**src/rtl/ac97_pkg.sv**
```systemverilog
// Shared types and constants for the AC97 command scheduler.
package ac97_pkg;

    localparam int unsigned SLOT_W = 20;
    localparam int unsigned ADDR_W = 7;
    localparam int unsigned DATA_W = 16;

    // slot 0 tag bit positions
    localparam int unsigned TAG_FRAME = 15;
    localparam int unsigned TAG_SLOT1 = 14;
    localparam int unsigned TAG_SLOT2 = 13;
    localparam int unsigned TAG_SLOT3 = 12;
    localparam int unsigned TAG_SLOT4 = 11;

    typedef enum logic [1:0] {
        ST_WAIT = 2'd0,
        ST_CMD  = 2'd1,
        ST_GAP  = 2'd2,
        ST_IDLE = 2'd3
    } state_t;

    typedef struct packed {
        logic [ADDR_W-1:0] addr;
        logic [DATA_W-1:0] data;
    } cmd_t;

    // codec initialisation sequence, issued in index order
    localparam cmd_t ROM_0 = '{addr: 7'h02, data: 16'h0000}; // unmute line out
    localparam cmd_t ROM_1 = '{addr: 7'h04, data: 16'h0000}; // unmute headphones
    localparam cmd_t ROM_2 = '{addr: 7'h10, data: 16'h0808}; // line-in gain
    localparam cmd_t ROM_3 = '{addr: 7'h18, data: 16'h0808}; // PCM out volume

endpackage

```
**src/rtl/ac97_init_rom.sv**
```systemverilog
// Combinational lookup of the codec init sequence.
module ac97_init_rom
    import ac97_pkg::*;
#(
    parameter int unsigned IDX_W = 3
) (
    input  logic [IDX_W-1:0] i_idx,
    output cmd_t             o_entry_c
);

    // index to {addr, data}; out-of-range indices read as zero
    always_comb begin
        o_entry_c = '0;
        case (i_idx)
            IDX_W'(0): o_entry_c = ROM_0;
            IDX_W'(1): o_entry_c = ROM_1;
            IDX_W'(2): o_entry_c = ROM_2;
            IDX_W'(3): o_entry_c = ROM_3;
            default:   o_entry_c = '0;
        endcase
    end

endmodule

```
**src/rtl/ac97_cmd_scheduler.sv**
```systemverilog
// Frame-synchronous AC97 command scheduler: codec init sequence followed by
// arbitrated runtime register writes, one command per frame with a gap frame after.
module ac97_cmd_scheduler
    import ac97_pkg::*;
#(
    parameter int unsigned WAIT_FRAMES = 16,
    parameter int unsigned INIT_LEN    = 4
) (
    input  logic              BIT_CLK,
    input  logic              SYSTEM_RESET,
    input  logic              FRAME_START,
    input  logic              PCM_VALID,
    input  logic              CMD_REQ,
    input  logic [ADDR_W-1:0] CMD_ADDR,
    input  logic [DATA_W-1:0] CMD_DATA,
    output logic              CMD_ACK,
    output logic              INIT_DONE,
    output logic              BUSY,
    output logic [SLOT_W-1:0] slots0,
    output logic [SLOT_W-1:0] slots1,
    output logic [SLOT_W-1:0] slots2
);

    localparam int unsigned WCNT_W = (WAIT_FRAMES > 1) ? $clog2(WAIT_FRAMES) : 1;
    localparam int unsigned IDX_W  = (INIT_LEN > 0) ? $clog2(INIT_LEN + 1) : 1;

    state_t              r_state;
    state_t              w_state_nxt;
    logic [WCNT_W-1:0]   r_wait_cnt;
    logic [IDX_W-1:0]    r_init_idx;
    logic                r_init_done;
    logic                r_ack;
    logic                r_busy;
    logic [SLOT_W-1:0]   r_slot0;
    logic [SLOT_W-1:0]   r_slot1;
    logic [SLOT_W-1:0]   r_slot2;

    logic                w_wait_last;
    logic                w_init_pending;
    logic                w_load_init;
    logic                w_accept;
    logic                w_wait_inc;
    logic                w_set_done;
    logic                w_done_nxt;
    logic                w_tag_cmd;
    logic [SLOT_W-1:0]   w_slot0_nxt;
    cmd_t                w_rom;

    assign w_wait_last    = (r_wait_cnt == WCNT_W'(WAIT_FRAMES - 1));
    assign w_init_pending = (r_init_idx < IDX_W'(INIT_LEN));

    ac97_init_rom #(.IDX_W(IDX_W)) u_rom (
        .i_idx     (r_init_idx),
        .o_entry_c (w_rom)
    );

    // state register
    always_ff @(posedge BIT_CLK or posedge SYSTEM_RESET) begin
        if (SYSTEM_RESET) r_state <= ST_WAIT;
        else              r_state <= w_state_nxt;
    end

    // next state: transitions only on frame boundaries
    always_comb begin
        w_state_nxt = r_state;
        if (FRAME_START) begin
            unique case (r_state)
                ST_WAIT: if (w_wait_last) w_state_nxt = ST_CMD;
                ST_CMD:  w_state_nxt = ST_GAP;
                ST_GAP:  w_state_nxt = (w_init_pending || CMD_REQ) ? ST_CMD : ST_IDLE;
                ST_IDLE: if (CMD_REQ) w_state_nxt = ST_CMD;
                default: w_state_nxt = ST_WAIT;
            endcase
        end
    end

    // output decode: datapath actions taken at this frame boundary
    always_comb begin
        w_load_init = 1'b0;
        w_accept    = 1'b0;
        w_wait_inc  = 1'b0;
        w_set_done  = 1'b0;
        if (FRAME_START) begin
            unique case (r_state)
                ST_WAIT: begin
                    if (w_wait_last) w_load_init = 1'b1;
                    else             w_wait_inc  = 1'b1;
                end
                ST_CMD:  ;
                ST_GAP: begin
                    if (w_init_pending) begin
                        w_load_init = 1'b1;
                    end else begin
                        w_set_done = 1'b1;
                        w_accept   = CMD_REQ;
                    end
                end
                ST_IDLE: w_accept = CMD_REQ;
                default: ;
            endcase
        end
        w_done_nxt = r_init_done | w_set_done;
        w_tag_cmd  = w_load_init | w_accept;

        w_slot0_nxt            = '0;
        w_slot0_nxt[TAG_FRAME] = 1'b1;
        w_slot0_nxt[TAG_SLOT1] = w_tag_cmd;
        w_slot0_nxt[TAG_SLOT2] = w_tag_cmd;
        w_slot0_nxt[TAG_SLOT3] = PCM_VALID & w_done_nxt;
        w_slot0_nxt[TAG_SLOT4] = PCM_VALID & w_done_nxt;
    end

    // counters, flags and slot words
    always_ff @(posedge BIT_CLK or posedge SYSTEM_RESET) begin
        if (SYSTEM_RESET) begin
            r_wait_cnt  <= '0;
            r_init_idx  <= '0;
            r_init_done <= 1'b0;
            r_ack       <= 1'b0;
            r_busy      <= 1'b1;
            r_slot0     <= '0;
            r_slot1     <= '0;
            r_slot2     <= '0;
        end else begin
            r_ack       <= w_accept;
            r_busy      <= (w_state_nxt != ST_IDLE);
            r_init_done <= w_done_nxt;
            if (w_wait_inc) r_wait_cnt <= r_wait_cnt + WCNT_W'(1);
            if (w_load_init) begin
                r_init_idx <= r_init_idx + IDX_W'(1);
                r_slot1    <= {1'b0, w_rom.addr, 12'h000};
                r_slot2    <= {w_rom.data, 4'h0};
            end
            if (w_accept) begin
                r_slot1 <= {1'b0, CMD_ADDR, 12'h000};
                r_slot2 <= {CMD_DATA, 4'h0};
            end
            if (FRAME_START) r_slot0 <= w_slot0_nxt;
        end
    end

    assign CMD_ACK   = r_ack;
    assign INIT_DONE = r_init_done;
    assign BUSY      = r_busy;
    assign slots0    = r_slot0;
    assign slots1    = r_slot1;
    assign slots2    = r_slot2;

endmodule

```
**config.mk**
```make
export PLATFORM = ihp-sg13g2
export DESIGN_NAME = ac97_cmd_scheduler
export DESIGN_NICKNAME = d
export VERILOG_FILES = /design/src/rtl/ac97_pkg.sv /design/src/rtl/ac97_init_rom.sv /design/src/rtl/ac97_cmd_scheduler.sv
export SDC_FILE = /design/constraint.sdc
export NUM_CORES = 1
export LEC_CHECK = 0
export BUFFER_PORTS_ARGS = -buffer_cell sg13g2_buf_4
export CORE_UTILIZATION = 40
export CTS_BUF_LIST = sg13g2_buf_4 sg13g2_buf_8
export DETAILED_ROUTE_END_ITERATION = 12
export GPL_TIMING_DRIVEN = 0
export PLACE_DENSITY = 0.71
export SLEW_MARGIN = 20
export SYNTH_ARGS = -nofsm -noshare
export SYNTH_HDL_FRONTEND = slang
export SYNTH_SLANG_ARGS = --single-unit
```
**constraint.sdc**
```tcl
create_clock -name BIT_CLK -period 2.9 [get_ports BIT_CLK]
set_input_delay 0.145 -clock BIT_CLK [delete_from_list [all_inputs] [get_ports BIT_CLK]]
set_output_delay 0.145 -clock BIT_CLK [all_outputs]
set_load 0.1 [all_outputs]
```
# Word-level counts from Yosys, hierarchy flattened
# Index checks and enable logic that the tools add are counted.
word_totals:
  register_bits: 57
  latchBits: 0
  mem_bits_rw: 0
  rom_bits: 0
  input_bits: 28
  output_inout_bits: 63
  wordCells: 50
  mem_count: 0
classes:
  n_addsub: 2
  multipliers: 0
  div: 0
  n_lt_le_gt_ge: 1
  eq_ne: 8
  shifts: 0
  n_mux: 23
  n_bitwise: 3
  n_reduce_logical: 4
op_table:
  columns: ["operator", "count"]
  rows:
  - ["$pmux 21 s4", 1]
  - ["$mux 20", 4]
  - ["$mux 1", 11]
  - ["$mux 2", 4]
  - ["$pmux 2 s4", 1]
  - ["$eq 3x2->1 const B", 2]
  - ["$add 4x1->4 const B", 1]
  - ["$eq 2x2->1 const B", 2]
  - ["$eq 4x4->1 const B", 1]
  - ["$pmux 1 s2", 2]
  - ["$add 3x1->3 const B", 1]
  - ["$eq 3x1->1 const B", 1]
  - ["$logic_not 3->1", 1]
  - ["$lt 3x3->1 const B", 1]
  - ["$eq 2x1->1 const B", 1]
  - ["$logic_not 2->1", 1]
  - ["$ne 2x2->1 const B", 1]
  - ["$or 1x1->1", 2]
  - ["$reduce_bool 2->1", 1]
  - ["$and 1x1->1", 1]
  - ["$logic_or 1x1->1", 1]

# Logic depth before layout (Yosys ltp)
# Gate-level depths: netlist (run 1).
depth:
  depth_word: 6
  ltp_mapped: 7
  ltp_nobuf: 4

# By module
# Synthesis (run 1) repeated with hierarchy kept, for this count alone.
hier_totals:
  cells_unflattened: 306
  area_unflattened_um2: 4233.9
modules_own_cells:
  columns: ["mod", "instances", "cells_each", "area_each_um2"]
  rows:
  - ["ac97_cmd_scheduler", 1, 280, 4016.2]
  - ["ac97_init_rom", 1, 26, 217.7]

# Worst setup path after synthesis (run 1)
# No wires, ideal clock.
synth_path:
  path_kind: "flip-flop to flip-flop"
  startpoint: "register r_init_idx[2]"
  endpoint: "register r_slot1[13], in the netlist slots1[13]"
  arrival_ns: 0.907
  t_required_ns: 2.774
  setup_slack_ns: 1.867
  path_stages_with_launch: 7
  period_less_slack_ns: 1.033
  cell_sequence: "dfrbpq_1 -> or2_1 -> buf_4 -> a21oi_2 -> a22oi_1 -> buf_4 -> mux2_1"
synth_between:
  elab_chain_cells: 5
  elab_cells_between_ends: 15
  cone_classes: "order compare (1); eq/ne (3); mux (9); reduce/logical (2)"
synth_rtl:
  columns: ["item", "line_no", "source"]
  rows:
  - ["from (decl)", "ac97_cmd_scheduler.sv:30", "logic [IDX_W-1:0] r_init_idx;"]
  - ["from (signal assigned)", "ac97_cmd_scheduler.sv:130", "r_init_idx <= r_init_idx + IDX_W'(1);"]
  - ["$lt 3x3->1", "ac97_cmd_scheduler.sv:50", "assign w_init_pending = (r_init_idx < IDX_W'(INIT_LEN));"]
  - ["$mux 1", "ac97_cmd_scheduler.sv:91", "if (w_init_pending) begin"]
  - ["$pmux 1 s2", "ac97_cmd_scheduler.sv:84", "unique case (r_state)"]
  - ["$mux 1", "ac97_cmd_scheduler.sv:83", "if (FRAME_START) begin"]
  - ["$mux 20 or $reduce_bool 2->1 (tied branches)", null, null]
  - ["to (signal assigned)", "ac97_cmd_scheduler.sv:131", "r_slot1 <= {1'b0, w_rom.addr, 12'h000};"]
  - ["to (signal assigned)", "ac97_cmd_scheduler.sv:135", "r_slot1 <= {1'b0, CMD_ADDR, 12'h000};"]
  - ["to (decl)", "ac97_cmd_scheduler.sv:35", "logic [SLOT_W-1:0] r_slot1;"]
# Several ways; a longest one is shown, not always the timed one. The select of a mux whose other input is x is not followed.
# A chain may end at the register's enable or synchronous reset.

# Worst setup path after layout (run 1)
layout_path:
  startpoint: "register r_init_idx[2]"
  endpoint: "register r_slot2[16], in the netlist slots2[16]"
layout_between:
  elab_chain_cells: 5
  elab_cells_between_ends: 9
  cone_classes: "order compare (1); mux (7); reduce/logical (1)"
layout_rtl:
  columns: ["item", "line_no", "source"]
  rows:
  - ["$lt 3x3->1 (*)", "ac97_cmd_scheduler.sv:50", null]
  - ["$mux 1 (*)", "ac97_cmd_scheduler.sv:91", null]
  - ["$pmux 1 s2 (*)", "ac97_cmd_scheduler.sv:84", null]
  - ["$mux 1 (*)", "ac97_cmd_scheduler.sv:83", null]
  - ["via w_accept", "ac97_cmd_scheduler.sv:41", "logic w_accept;"]
  - ["$mux 20 or $reduce_bool 2->1 (tied branches)", null, null]
  - ["to (signal assigned)", "ac97_cmd_scheduler.sv:132", "r_slot2 <= {w_rom.data, 4'h0};"]
  - ["to (signal assigned)", "ac97_cmd_scheduler.sv:136", "r_slot2 <= {CMD_DATA, 4'h0};"]
  - ["to (decl)", "ac97_cmd_scheduler.sv:36", "logic [SLOT_W-1:0] r_slot2;"]
# The timed path passes the listed nets; every way through them passes the cells marked *.

==> metrics.txt, run 1 <==
# TYPE chip_impl_metric gauge
chip_impl_info{name="run_status",value="complete, no violations"} 1
chip_impl_metric{name="cell_count_after_synthesis",unit=""} 203
chip_impl_metric{name="p_int",unit="mW"} 1.35
chip_impl_metric{name="core_area",unit="mm^2"} 0.00858
chip_impl_metric{name="htree_levels",unit=""} 3
chip_impl_metric{name="fp-row-count",unit=""} 24
chip_impl_metric{name="final.setup_skew",unit="ns"} 0.00587
chip_impl_metric{name="detail_route.drc_violations",unit=""} 0
chip_impl_metric{name="final.fill_count",unit=""} 483
chip_impl_metric{name="maximum_buffer_depth_of_the_clock_tree",unit=""} 2
chip_impl_metric{name="grt_first_pass_wirelength",unit="mm"} 12.1
chip_impl_metric{name="maxSlewHeadroom",unit=""} 0.904
chip_impl_metric{name="initial_core_utilization",unit=""} 0.422
chip_impl_metric{name="post_cts_hold_buffer_count",unit=""} 0
chip_impl_metric{name="post_cts.repair.setup_buffers",unit=""} 0
chip_impl_metric{name="maximum_frequency_from_static_timing_analysis",unit="MHz"} 677
chip_impl_metric{name="timing.final.crit_share",unit=""} 0.509
chip_impl_info{name="timing.hold.worst.class",value="in2reg"} 1
chip_impl_metric{name="netlist_area",unit="mm^2"} 0.00362
chip_impl_metric{name="arrival",unit="ns"} 1.59
chip_impl_metric{name="chipHeight",unit="um"} 130
chip_impl_metric{name="initialDrtViolationCount",unit=""} 84
chip_impl_info{name="rsz0062_at_grt",value="no"} 1
chip_impl_metric{name="tap-cell-count",unit=""} 0
chip_impl_metric{name="detail_route.wl_per_cell",unit="um"} 24.2
chip_impl_metric{name="post_route_ant_nets",unit=""} 0
chip_impl_metric{name="final_layout_size_suffix_gt1_frac",unit=""} 0.250
chip_impl_metric{name="p_seq_frac",unit=""} 0.444
chip_impl_metric{name="clk_latency",unit="ns"} 0.23
chip_impl_info{name="cts_tree",value="built"} 1
chip_impl_metric{name="grt_use_total",unit=""} 0.0658
chip_impl_metric{name="antenna_cells",unit=""} 0
chip_impl_metric{name="hpwl",unit="mm"} 6.30
chip_impl_metric{name="regArea",unit="mm^2"} 0.00186
chip_impl_info{name="clock_tree.root_cell",value="sg13g2_buf_4"} 1
chip_impl_metric{name="critical_path.max_fanout",unit=""} 8
chip_impl_metric{name="numPortBuffers",unit=""} 57
chip_impl_info{name="critical_path.startpoint_type",value="flop"} 1
chip_impl_metric{name="finalWorstSetupSlack",unit="ns"} 1.42
chip_impl_metric{name="grt_overflow",unit=""} 0
chip_impl_info{name="holdCritStartpoint",value="CMD_ADDR[5]"} 1
chip_impl_info{name="critical_path.reg2reg.endpoint",value="slots2[16]"} 1
chip_impl_metric{name="static-leakage-power",unit="nW"} 259
chip_impl_metric{name="place_ws",unit="ns"} 1.29
chip_impl_metric{name="clkSinkCount",unit=""} 38
chip_impl_metric{name="min_delay_path_depth",unit=""} 2
chip_impl_info{name="most-common-layout-cells",value="sg13g2_buf_4 (69), sg13g2_buf_1 (54), sg13g2_dfrbpq_1 (38), sg13g2_tielo (32), sg13g2_inv_1 (26)"} 1
chip_impl_metric{name="multiInputGateArea",unit="mm^2"} 0.00114
chip_impl_metric{name="peakVddDrop",unit="uV"} 4030
chip_impl_metric{name="max_fanout_violation_count",unit=""} 0
chip_impl_metric{name="netlist.area_leader.share",unit=""} 0.515
chip_impl_info{name="hold_end",value="slots1[17]"} 1
chip_impl_metric{name="cts_resized",unit=""} 0
chip_impl_metric{name="grt_start_max_net_pins",unit=""} 9
chip_impl_metric{name="via_count",unit=""} 1586
chip_impl_info{name="layout_commonest_cell",value="sg13g2_buf_4"} 1
chip_impl_metric{name="final-setup-viol-count",unit=""} 0
chip_impl_metric{name="minimum_clock_period",unit="ns"} 1.48
chip_impl_info{name="netlist.top_cell.by_area",value="sg13g2_dfrbpq_1"} 1
chip_impl_metric{name="drtPass1Iterations",unit=""} 4
chip_impl_metric{name="sw_frac_of_total",unit=""} 0.404
chip_impl_metric{name="final.hold.worst_slack",unit="ns"} 0.0907
chip_impl_metric{name="ioPinCount",unit=""} 91
chip_impl_metric{name="yosys_warnings",unit=""} 1
chip_impl_metric{name="gpl.final_weighted_congestion",unit=""} 0.513
chip_impl_info{name="cp-end-kind",value="flop"} 1
chip_impl_metric{name="synth-seq-cells",unit=""} 38
chip_impl_metric{name="first_global_vias",unit=""} 1712
chip_impl_metric{name="grt_antenna_before_repair",unit=""} 0
chip_impl_metric{name="pwr_dens",unit="mW/mm^2"} 460
chip_impl_metric{name="num-nets-final",unit=""} 348
chip_impl_metric{name="post_synth_num_cell_types",unit=""} 26
chip_impl_metric{name="tritoncts.num_buffers",unit=""} 9
chip_impl_metric{name="clk_transition_reported_paths",unit="ns"} 0.04
chip_impl_metric{name="synth_area_per_cell",unit="um^2"} 17.8
chip_impl_metric{name="dieArea",unit="mm^2"} 0.0169
chip_impl_info{name="worst_r2r_startpoint",value="r_init_idx[2]"} 1
chip_impl_metric{name="max_slew.worst_pin.slew",unit="ns"} 0.241
chip_impl_metric{name="route.detailed.vias_per_inst",unit=""} 4.96
chip_impl_metric{name="die_width",unit="um"} 130
chip_impl_metric{name="synth-seq-area-share",unit=""} 0.515
chip_impl_metric{name="p_clk_frac",unit=""} 0.106
chip_impl_metric{name="hold_violations",unit=""} 0
chip_impl_metric{name="required",unit="ns"} 3.01
chip_impl_metric{name="reg2reg_depth",unit=""} 9
chip_impl_metric{name="totalNegativeSetupSlack",unit="ns"} 0
chip_impl_info{name="worst-setup-path-type",value="reg2reg"} 1
chip_impl_metric{name="area.growth.synth_to_final",unit="%"} 36.6
chip_impl_metric{name="finalWirelength",unit="mm"} 7.75
chip_impl_metric{name="final-max-slew-violation-count",unit=""} 0
chip_impl_metric{name="reg2reg_slack",unit="ns"} 1.42
chip_impl_metric{name="cap_violations",unit=""} 0
chip_impl_metric{name="share_of_total_power_in_combinational_logic",unit=""} 0.449
chip_impl_metric{name="net_switching_power_figure",unit="uW"} 917
chip_impl_info{name="ys_top_cells_by_area",value="sg13g2_dfrbpq_1 (51%), sg13g2_a21o_1 (7.4%), sg13g2_buf_1 (7.2%), sg13g2_a221oi_1 (6.8%), sg13g2_mux2_1 (5.0%)"} 1
==> flip-flops by register name, summed over array words and instances, names as in the netlist <==
name,cells
slots2,16
slots1,7
r_wait_cnt,4
r_init_idx,3
slots0,3
r_state,2
BUSY,1
CMD_ACK,1
INIT_DONE,1
==> cells by family (layout without fill, tap and decap cells) <==
kind of cell    Yosys count  in the layout  synth area share
buf+inv                  72            158             0.167
compound gates           48             48             0.170
flops                    38             38             0.515
simple gates             29             29            0.0758
mux                      10             10            0.0502
xor+xnor                  5              5            0.0201
other cells               1             32           0.00201
==> worst max-delay path by stage <==
stage,from,end,slack (ns),cells after the start
4_1_cts,r_init_idx[2],slots2[16],1.39,9
6_report,r_init_idx[2],slots2[16],1.42,9
5_1_grt,r_init_idx[2],slots2[16],1.27,9
2_1_floorplan,r_init_idx[2],slots1[13],1.87,6
3_5_place_dp,FRAME_START,slots2[16],1.29,10
3_3_place_gp,SYSTEM_RESET,slots2[7],1.56,2
==> power groups by stage <==
| stage | clock network (mW) | registers, mW | logic [mW] |
|---|---|---|---|
| 2_1_floorplan | 0 | 1.43 | 0.347 |
| 3_3_place_gp | 0 | 1.01 | 1.01 |
| 3_5_place_dp | 0 | 1.02 | 1.03 |
| 4_1_cts | 0.247 | 1.01 | 1.03 |
| 5_1_grt | 0.268 | 1.03 | 1.07 |
| 6_report | 0.242 | 1.01 | 1.02 |
==> layer usage <==
layer   up-vias  track usage  wire [um]
Metal1      894            -          -
Metal2      677        0.173       4370
Metal3       15       0.0998       3320
Metal4        0            0         61
Metal5        -            0          0
==> critical path: stages (launching register included) <==
cell and delay [ns]:
sg13g2_dfrbpq_1 0.26, sg13g2_or2_1 0.11, sg13g2_buf_4 0.10, sg13g2_and2_1 0.08, sg13g2_buf_2 0.11, sg13g2_buf_8 0.09, sg13g2_buf_1 0.16, sg13g2_buf_4 0.14
sg13g2_buf_1 0.16, sg13g2_a21o_1 0.14
==> cell type report <==
| type | instances | area share |
|---|---|---|
| inverters | 24 | 0.0264 |
| clock inverters | 2 | 0.00220 |
| clock buffers | 9 | 0.0264 |
| repair buffers | 75 | 0.194 |
| flip-flops and latches | 38 | 0.377 |
| tie cells | 32 | 0.0470 |
| multi-input cells | 92 | 0.231 |
| plain buffers | 48 | 0.0959 |
==> cells in the mapped netlist (all sizes together) <==
| cell | n |
|---|---|
| o21ai | 5 |
| nand2 | 5 |
| and3 | 1 |
| nand4 | 4 |
| or2 | 2 |
| xnor2 | 5 |
| nand3 | 4 |
| nand2b | 3 |
| and2 | 5 |
| nor2b | 2 |
| a22oi | 3 |
| a21o | 21 |
| dfrbpq | 38 |
| nor3 | 2 |
| a21oi | 2 |
| inv | 24 |
| tielo | 1 |
| buf | 48 |
| and4 | 1 |
| a221oi | 17 |
| mux2 | 10 |
==> through the flow <==
step	util	total power, mW	cell area [um^2]	instances
floorplan	-	1.78	3840	234
global placement	0.544	2.02	4670	291
detailed placement	0.559	2.05	4800	309
CTS	0.576	2.29	4940	320
global route	0.576	2.37	4940	320
finish	0.576	2.27	4940	320
(Power assumes the default switching activity.)
==> run 2: changes to the inputs <==
==> constraint.sdc (replaced) <==
create_clock -name BIT_CLK -period 1.4 [get_ports BIT_CLK]
set_input_delay 0.07 -clock BIT_CLK [delete_from_list [all_inputs] [get_ports BIT_CLK]]
set_output_delay 0.07 -clock BIT_CLK [all_outputs]
set_load 0.1 [all_outputs]
==> run 2 against run 1 <==
  * Fmax rose by 14%
  * Clock power is 110% higher
  * Sequential power rose by 110%
  * Cell count grew 1.3%
  * Die area unchanged
  * Critical endpoint unchanged
  * Largest cell class unchanged
==> metrics.txt, run 2 (synthesis gave the netlist of run 1 again) <==
# TYPE chip_impl_metric gauge
chip_impl_info{name="cts_tree",value="built"} 1
chip_impl_info{name="timing.critical_path.from",value="r_init_idx[2]"} 1
chip_impl_metric{name="fp-row-count",unit=""} 24
chip_impl_info{name="crit_path_end",value="slots2[16]"} 1
chip_impl_metric{name="route.metal3.wl",unit="mm"} 3.33
chip_impl_metric{name="grt_antenna_before_repair",unit=""} 0
chip_impl_info{name="highest-signal-layer",value="Metal4"} 1
chip_impl_info{name="timing.hold.worst.class",value="in2reg"} 1
chip_impl_info{name="clock_tree.root_cell",value="sg13g2_buf_4"} 1
chip_impl_metric{name="static-leakage-power",unit="nW"} 256
chip_impl_metric{name="maxSlewHeadroom",unit=""} 0.906
chip_impl_metric{name="drtPass1Iterations",unit=""} 4
chip_impl_metric{name="area.growth.synth_to_final",unit="%"} 38.8
chip_impl_metric{name="ioPinCount",unit=""} 91
chip_impl_info{name="worst-setup-path-type",value="reg2reg"} 1
chip_impl_metric{name="reg2reg_depth",unit=""} 9
chip_impl_metric{name="route.detailed.vias_per_inst",unit=""} 4.93
chip_impl_info{name="layout_commonest_cell",value="sg13g2_buf_4"} 1
chip_impl_metric{name="layout.cells.non_filler",unit=""} 324
chip_impl_metric{name="tap-cell-count",unit=""} 0
chip_impl_info{name="cp-end-kind",value="flop"} 1
chip_impl_metric{name="grt_use_total",unit=""} 0.0659
chip_impl_metric{name="grt_overflow",unit=""} 0
chip_impl_metric{name="initialDrtViolationCount",unit=""} 84
chip_impl_metric{name="metal4WireLength",unit="um"} 36
chip_impl_metric{name="post_route_ant_nets",unit=""} 0
chip_impl_metric{name="metal2_layer_wirelength_in_the_final_routing",unit="mm"} 4.50
chip_impl_metric{name="maximum_frequency_from_static_timing_analysis",unit="MHz"} 770
chip_impl_metric{name="clk_transition_reported_paths",unit="ns"} 0.05
chip_impl_info{name="holdCritStartpoint",value="CMD_DATA[13]"} 1
chip_impl_info{name="run_status",value="complete, no violations"} 1
chip_impl_metric{name="maximum_buffer_depth_of_the_clock_tree",unit=""} 2
chip_impl_metric{name="num-nets-final",unit=""} 352
chip_impl_metric{name="post_cts.repair.setup_buffers",unit=""} 0
chip_impl_metric{name="pwr_dens",unit="mW/mm^2"} 940
chip_impl_metric{name="timing.final.crit_share",unit=""} 0.927
chip_impl_info{name="path_cells",value="or2_1 -> buf_4 -> and2_1 -> buf_2 -> buf_8 -> buf_2 -> buf_4 -> buf_2 -> a21o_1"} 1
chip_impl_info{name="most_frequent_cell_on_critical_path",value="sg13g2_buf_2"} 1
chip_impl_metric{name="placedCellCount",unit=""} 309
chip_impl_metric{name="cap_violations",unit=""} 0
chip_impl_metric{name="clkSinkCount",unit=""} 38
chip_impl_metric{name="first_global_vias",unit=""} 1716
chip_impl_metric{name="numPortBuffers",unit=""} 57
chip_impl_metric{name="via_count",unit=""} 1596
chip_impl_metric{name="minimum_clock_period",unit="ns"} 1.30
chip_impl_metric{name="chipHeight",unit="um"} 130
chip_impl_metric{name="htree_levels",unit=""} 3
chip_impl_metric{name="final-max-slew-violation-count",unit=""} 0
chip_impl_metric{name="cp_slowest_stage_delay",unit="ns"} 0.23
chip_impl_metric{name="largest_register_ffs",unit=""} 16
chip_impl_metric{name="initial_core_utilization",unit=""} 0.422
chip_impl_metric{name="finalWirelength",unit="mm"} 7.87
chip_impl_metric{name="max_fanout_violation_count",unit=""} 0
chip_impl_metric{name="required",unit="ns"} 1.51
chip_impl_info{name="most-common-layout-cells",value="sg13g2_buf_4 (69), sg13g2_buf_1 (49), sg13g2_dfrbpq_1 (36), sg13g2_tielo (32), sg13g2_inv_1 (26)"} 1
chip_impl_metric{name="peakVddDrop",unit="uV"} 8330
chip_impl_metric{name="hpwl",unit="mm"} 6.30
chip_impl_metric{name="final_layout_size_suffix_gt1_frac",unit=""} 0.269
chip_impl_metric{name="tritoncts.num_buffers",unit=""} 9
chip_impl_metric{name="finish.instance_area",unit="mm^2"} 0.00502
chip_impl_metric{name="die_width",unit="um"} 130
chip_impl_info{name="worst_path_max_delay_cell",value="sg13g2_dfrbpq_2"} 1
chip_impl_metric{name="core_area",unit="mm^2"} 0.00858
chip_impl_metric{name="hold_violations",unit=""} 0
chip_impl_metric{name="grt_start_max_net_pins",unit=""} 9
chip_impl_metric{name="final.setup_skew",unit="ns"} 0.00637
chip_impl_metric{name="dieArea",unit="mm^2"} 0.0169
chip_impl_info{name="critical_path.reg2reg.endpoint",value="slots2[16]"} 1
chip_impl_info{name="worst_r2r_startpoint",value="r_init_idx[2]"} 1
chip_impl_metric{name="final-setup-viol-count",unit=""} 0
chip_impl_metric{name="critical_path.max_fanout",unit=""} 8
chip_impl_metric{name="antenna_cells",unit=""} 0
chip_impl_info{name="critical_path.startpoint_type",value="flop"} 1
chip_impl_metric{name="max_slew.worst_pin.slew",unit="ns"} 0.236
chip_impl_metric{name="gpl.final_weighted_congestion",unit=""} 0.513
chip_impl_metric{name="reg2reg_slack",unit="ns"} 0.10
chip_impl_metric{name="detail_route.drc_violations",unit=""} 0
chip_impl_metric{name="dpl-instance-area",unit="mm^2"} 0.00480
chip_impl_metric{name="clk_latency",unit="ns"} 0.23
chip_impl_metric{name="arrival",unit="ns"} 1.41
chip_impl_metric{name="detail_route.wl_per_cell",unit="um"} 24.3
chip_impl_metric{name="grt_first_pass_wirelength",unit="mm"} 12.1
==> run 2: changes by cell type in the layout (fill, tap and decap cells not counted) <==
cell                  delta
sg13g2_dlygate4sd3_1     +4
sg13g2_dfrbpq_1          -2
sg13g2_buf_2             +5
sg13g2_buf_1             -5
sg13g2_dfrbpq_2          +2
==> run 2: report_power, final <==
group	switching [mW]	internal (mW)
combinational	1.50	0.633
clock	0.257	0.240
sequential	0.149	1.95
total	1.90	2.82
==> run 2: what timing repair did <==
| item | CTS | global route |
|---|---|---|
| hold buffers | 0 | 4 |
| endpoints found under the setup margin | 7 | 8 |
| pin swaps | 1 | 0 |
| hold endpoints to repair | 0 | 4 |
| resized for setup | 3 | 4 |
==> run 2: area by class of cell <==
type / instances / area, um^2
fillers: 477 / 3560
plain buffers: 48 / 474
inverters: 24 / 131
clock inverters: 2 / 10.9
multi-input cells: 92 / 1140
flip-flops and latches: 38 / 1870
repair buffers: 79 / 1030
tie cells: 32 / 232
clock buffers: 9 / 131
==> run 2: worst min path at each step <==
stage,endpoint,depth (start not counted)
final,slots2[17],2
after global routing,slots2[17],2
after CTS,slots2[17],2
after detailed placement,slots2[18],2
after global placement,slots2[9],2
after floorplan,slots1[12],1
==> run 2: routing by layer <==
metal,vias up,GRT usage
Metal5,-,0
Metal3,8,0.0994
Metal4,0,0
Metal1,900,-
Metal2,688,0.174
==> run 2: metrics by stage <==
step	hold slack, ns	total power [mW]	setup TNS [ns]	setup slack, ns	util
after floorplan	0.194	3.69	0	0.367	-
after global placement	0.257	4.19	0	0.134	0.544
after detailed placement	0.257	4.24	-0.897	-0.133	0.559
after CTS	0.00878	4.74	0	0.0203	0.577
after global routing	0.000898	4.92	-0.00241	-0.00241	0.585
final	0.0166	4.72	0	0.102	0.585
==> run 2: worst max-delay path, delay by kind of cell (launching register included) <==
family,cells,cell delay [ns]
simple gates,2,0.17
compound gates,1,0.12
buf+inv,6,0.66
flops,1,0.23
==> run 3: changes to the inputs <==
--- a/config.mk
+++ b/config.mk
@@ -11,6 +11,7 @@
 export DETAILED_ROUTE_END_ITERATION = 12
 export GPL_TIMING_DRIVEN = 0
 export PLACE_DENSITY = 0.71
+export SETUP_SLACK_MARGIN = 0.4
 export SLEW_MARGIN = 20
 export SYNTH_ARGS = -nofsm -noshare
 export SYNTH_HDL_FRONTEND = slang
==> run 3 against run 2 <==
  * Cell count up 6.2%
  * First-iteration DRC count down 11%
  * Register-to-register slack better by 0.22 ns
  * Largest cell class is now buffers
==> metrics.txt, run 3 (synthesis gave the netlist of run 1 again) <==
# TYPE chip_impl_metric gauge
chip_impl_info{name="run_status",value="complete, no violations"} 1
chip_impl_metric{name="p_seq_frac",unit=""} 0.417
chip_impl_metric{name="grt_antenna_before_repair",unit=""} 0
chip_impl_metric{name="hold_violations",unit=""} 0
chip_impl_metric{name="gpl.final_weighted_congestion",unit=""} 0.505
chip_impl_metric{name="via_count",unit=""} 1708
chip_impl_metric{name="fin_util",unit=""} 0.645
chip_impl_metric{name="hpwl",unit="mm"} 6.10
chip_impl_metric{name="final_layout_size_suffix_gt1_frac",unit=""} 0.294
chip_impl_metric{name="detail_route.drc_violations",unit=""} 0
chip_impl_metric{name="final-setup-viol-count",unit=""} 0
chip_impl_metric{name="detail_route.wl_per_cell",unit="um"} 23.8
chip_impl_metric{name="regArea",unit="mm^2"} 0.00187
chip_impl_metric{name="dieArea",unit="mm^2"} 0.0169
chip_impl_metric{name="post_cts_hold_buffer_count",unit=""} 0
chip_impl_metric{name="maximum_buffer_depth_of_the_clock_tree",unit=""} 2
chip_impl_metric{name="tritoncts.num_buffers",unit=""} 9
chip_impl_metric{name="final.hold.worst_slack",unit="ns"} 0.0229
chip_impl_metric{name="minimum_clock_period",unit="ns"} 1.07
chip_impl_metric{name="die_width",unit="um"} 130
chip_impl_metric{name="clk_transition_reported_paths",unit="ns"} 0.05
chip_impl_metric{name="max_slew.worst_pin.slew",unit="ns"} 0.221
chip_impl_metric{name="arrival",unit="ns"} 1.18
chip_impl_metric{name="pwr_dens",unit="mW/mm^2"} 904
chip_impl_metric{name="maximum_frequency_from_static_timing_analysis",unit="MHz"} 931
chip_impl_metric{name="core_area",unit="mm^2"} 0.00858
chip_impl_metric{name="multiInputGateArea",unit="mm^2"} 0.00114
chip_impl_info{name="clock_tree.root_cell",value="sg13g2_buf_4"} 1
chip_impl_metric{name="share_of_total_power_in_combinational_logic",unit=""} 0.483
chip_impl_info{name="cts_tree",value="built"} 1
chip_impl_metric{name="chipHeight",unit="um"} 130
chip_impl_metric{name="post_route_ant_nets",unit=""} 0
chip_impl_metric{name="reg2reg_depth",unit=""} 8
chip_impl_metric{name="initialDrtViolationCount",unit=""} 75
chip_impl_metric{name="grt_overflow",unit=""} 0
chip_impl_metric{name="grt_use_total",unit=""} 0.0675
chip_impl_info{name="most-common-layout-cells",value="sg13g2_buf_4 (67), sg13g2_buf_1 (61), sg13g2_tielo (32), sg13g2_dfrbpq_1 (31), sg13g2_inv_1 (29)"} 1
chip_impl_metric{name="tap-cell-count",unit=""} 0
chip_impl_metric{name="finalWirelength",unit="mm"} 8.19
chip_impl_metric{name="final-max-slew-violation-count",unit=""} 0
chip_impl_metric{name="first_global_vias",unit=""} 1815
chip_impl_metric{name="antenna_cells",unit=""} 0
chip_impl_info{name="timing.hold.worst.class",value="in2reg"} 1
chip_impl_info{name="cp-end-kind",value="flop"} 1
chip_impl_info{name="worst-setup-path-type",value="reg2reg"} 1
chip_impl_metric{name="num-nets-final",unit=""} 368
chip_impl_metric{name="reg2reg_slack",unit="ns"} 0.33
chip_impl_info{name="critical_path.startpoint_type",value="flop"} 1
chip_impl_metric{name="final.setup_skew",unit="ns"} 0.00831
chip_impl_metric{name="timing.final.crit_share",unit=""} 0.767
chip_impl_metric{name="area.growth.synth_to_final",unit="%"} 53.0
chip_impl_metric{name="drtPass1Iterations",unit=""} 4
chip_impl_metric{name="htree_levels",unit=""} 3
chip_impl_metric{name="cap_violations",unit=""} 0
chip_impl_metric{name="required",unit="ns"} 1.51
chip_impl_metric{name="initial_core_utilization",unit=""} 0.422
chip_impl_metric{name="route.detailed.vias_per_inst",unit=""} 4.97
chip_impl_info{name="layout_commonest_cell",value="sg13g2_buf_4"} 1
chip_impl_metric{name="largest_register_ffs",unit=""} 16
chip_impl_metric{name="static-leakage-power",unit="nW"} 244
chip_impl_metric{name="place_ws",unit="ns"} -0.163
chip_impl_info{name="rsz0062_at_grt",value="yes"} 1
chip_impl_metric{name="p_int",unit="mW"} 3.04
chip_impl_metric{name="peakVddDrop",unit="uV"} 48200
chip_impl_metric{name="clkSinkCount",unit=""} 38
chip_impl_metric{name="grt_first_pass_wirelength",unit="mm"} 12.5
chip_impl_metric{name="finalWorstSetupSlack",unit="ns"} 0.326
chip_impl_metric{name="net_switching_power_figure",unit="mW"} 1.96
chip_impl_metric{name="ioPinCount",unit=""} 91
chip_impl_metric{name="clk_latency",unit="ns"} 0.23
chip_impl_metric{name="max_fanout_violation_count",unit=""} 0
chip_impl_metric{name="sw_frac_of_total",unit=""} 0.392
chip_impl_metric{name="min_delay_path_depth",unit=""} 2
chip_impl_metric{name="p_clk_frac",unit=""} 0.101
chip_impl_metric{name="critical_path.max_fanout",unit=""} 6
chip_impl_metric{name="numPortBuffers",unit=""} 57
chip_impl_metric{name="grt_start_max_net_pins",unit=""} 9
chip_impl_metric{name="fp-row-count",unit=""} 24
chip_impl_metric{name="final.fill_count",unit=""} 418
chip_impl_metric{name="maxSlewHeadroom",unit=""} 0.912
==> run 3: changes by cell type in the layout (fill, tap and decap cells not counted), sizes merged <==
cell / delta
buf: +20
inv: +4
dlygate4sd3: -4
==> run 3: final cells by class <==
cell class	count	share of cell area
plain buffers	48	0.109
clock buffers	9	0.0236
clock inverters	6	0.00590
inverters	24	0.0239
multi-input cells	92	0.207
flip-flops and latches	38	0.339
tie cells	32	0.0420
repair buffers	95	0.250
==> run 3: final timing paths <==
check	startpoint	end
max	r_init_idx[2]	slots1[12]
min	CMD_ADDR[5]	slots1[17]
max reg2reg	r_init_idx[2]	slots1[12]
min reg2reg	r_wait_cnt[3]	r_wait_cnt[3]
max in group asynchronous	SYSTEM_RESET	slots1[14]
min in group asynchronous	SYSTEM_RESET	slots2[7]
==> run 3: critical path: stages, from the launching register on <==
cell and delay, ns:
sg13g2_dfrbpq_2 0.19, sg13g2_or2_1 0.13, sg13g2_buf_8 0.09, sg13g2_a21oi_2 0.10, sg13g2_buf_8 0.10, sg13g2_buf_1 0.08
sg13g2_buf_8 0.08, sg13g2_a221oi_1 0.07, sg13g2_a21o_1 0.12
==> run 3: metal layers <==
layer,share of wire,up-vias,track usage,routed length [um]
Metal5,0,-,0,0
Metal4,0.016,0,0,130
Metal3,0.41,27,0.101,3390
Metal2,0.57,736,0.179,4670
Metal1,-,945,-,-
==> run 3: power by group through the flow <==
stage	combinational [mW]	clock, mW	sequential, mW
6_report	2.41	0.504	2.08
5_1_grt	2.54	0.567	2.11
4_1_cts	2.35	0.525	2.08
3_5_place_dp	2.12	0	2.11
3_3_place_gp	2.09	0	2.10
2_1_floorplan	0.718	0	2.97
==> run 3: stage by stage <==
stage / instance area (um^2) / total power, mW / std cells / TNS [ns]
after global routing: 5530 / 5.21 / 344 / 0
final: 5530 / 5.00 / 344 / 0
after global placement: 4670 / 4.19 / 291 / 0
after floorplan: 3840 / 3.69 / 234 / 0
after CTS: 5390 / 4.95 / 340 / 0
after detailed placement: 4800 / 4.23 / 309 / -1.11
==> run 3: repair_timing <==
item	4_1_cts	5_1_grt
endpoints found under the setup margin	27	28
gates resized for setup	41	10
setup buffers	16	4
pin swaps	17	13
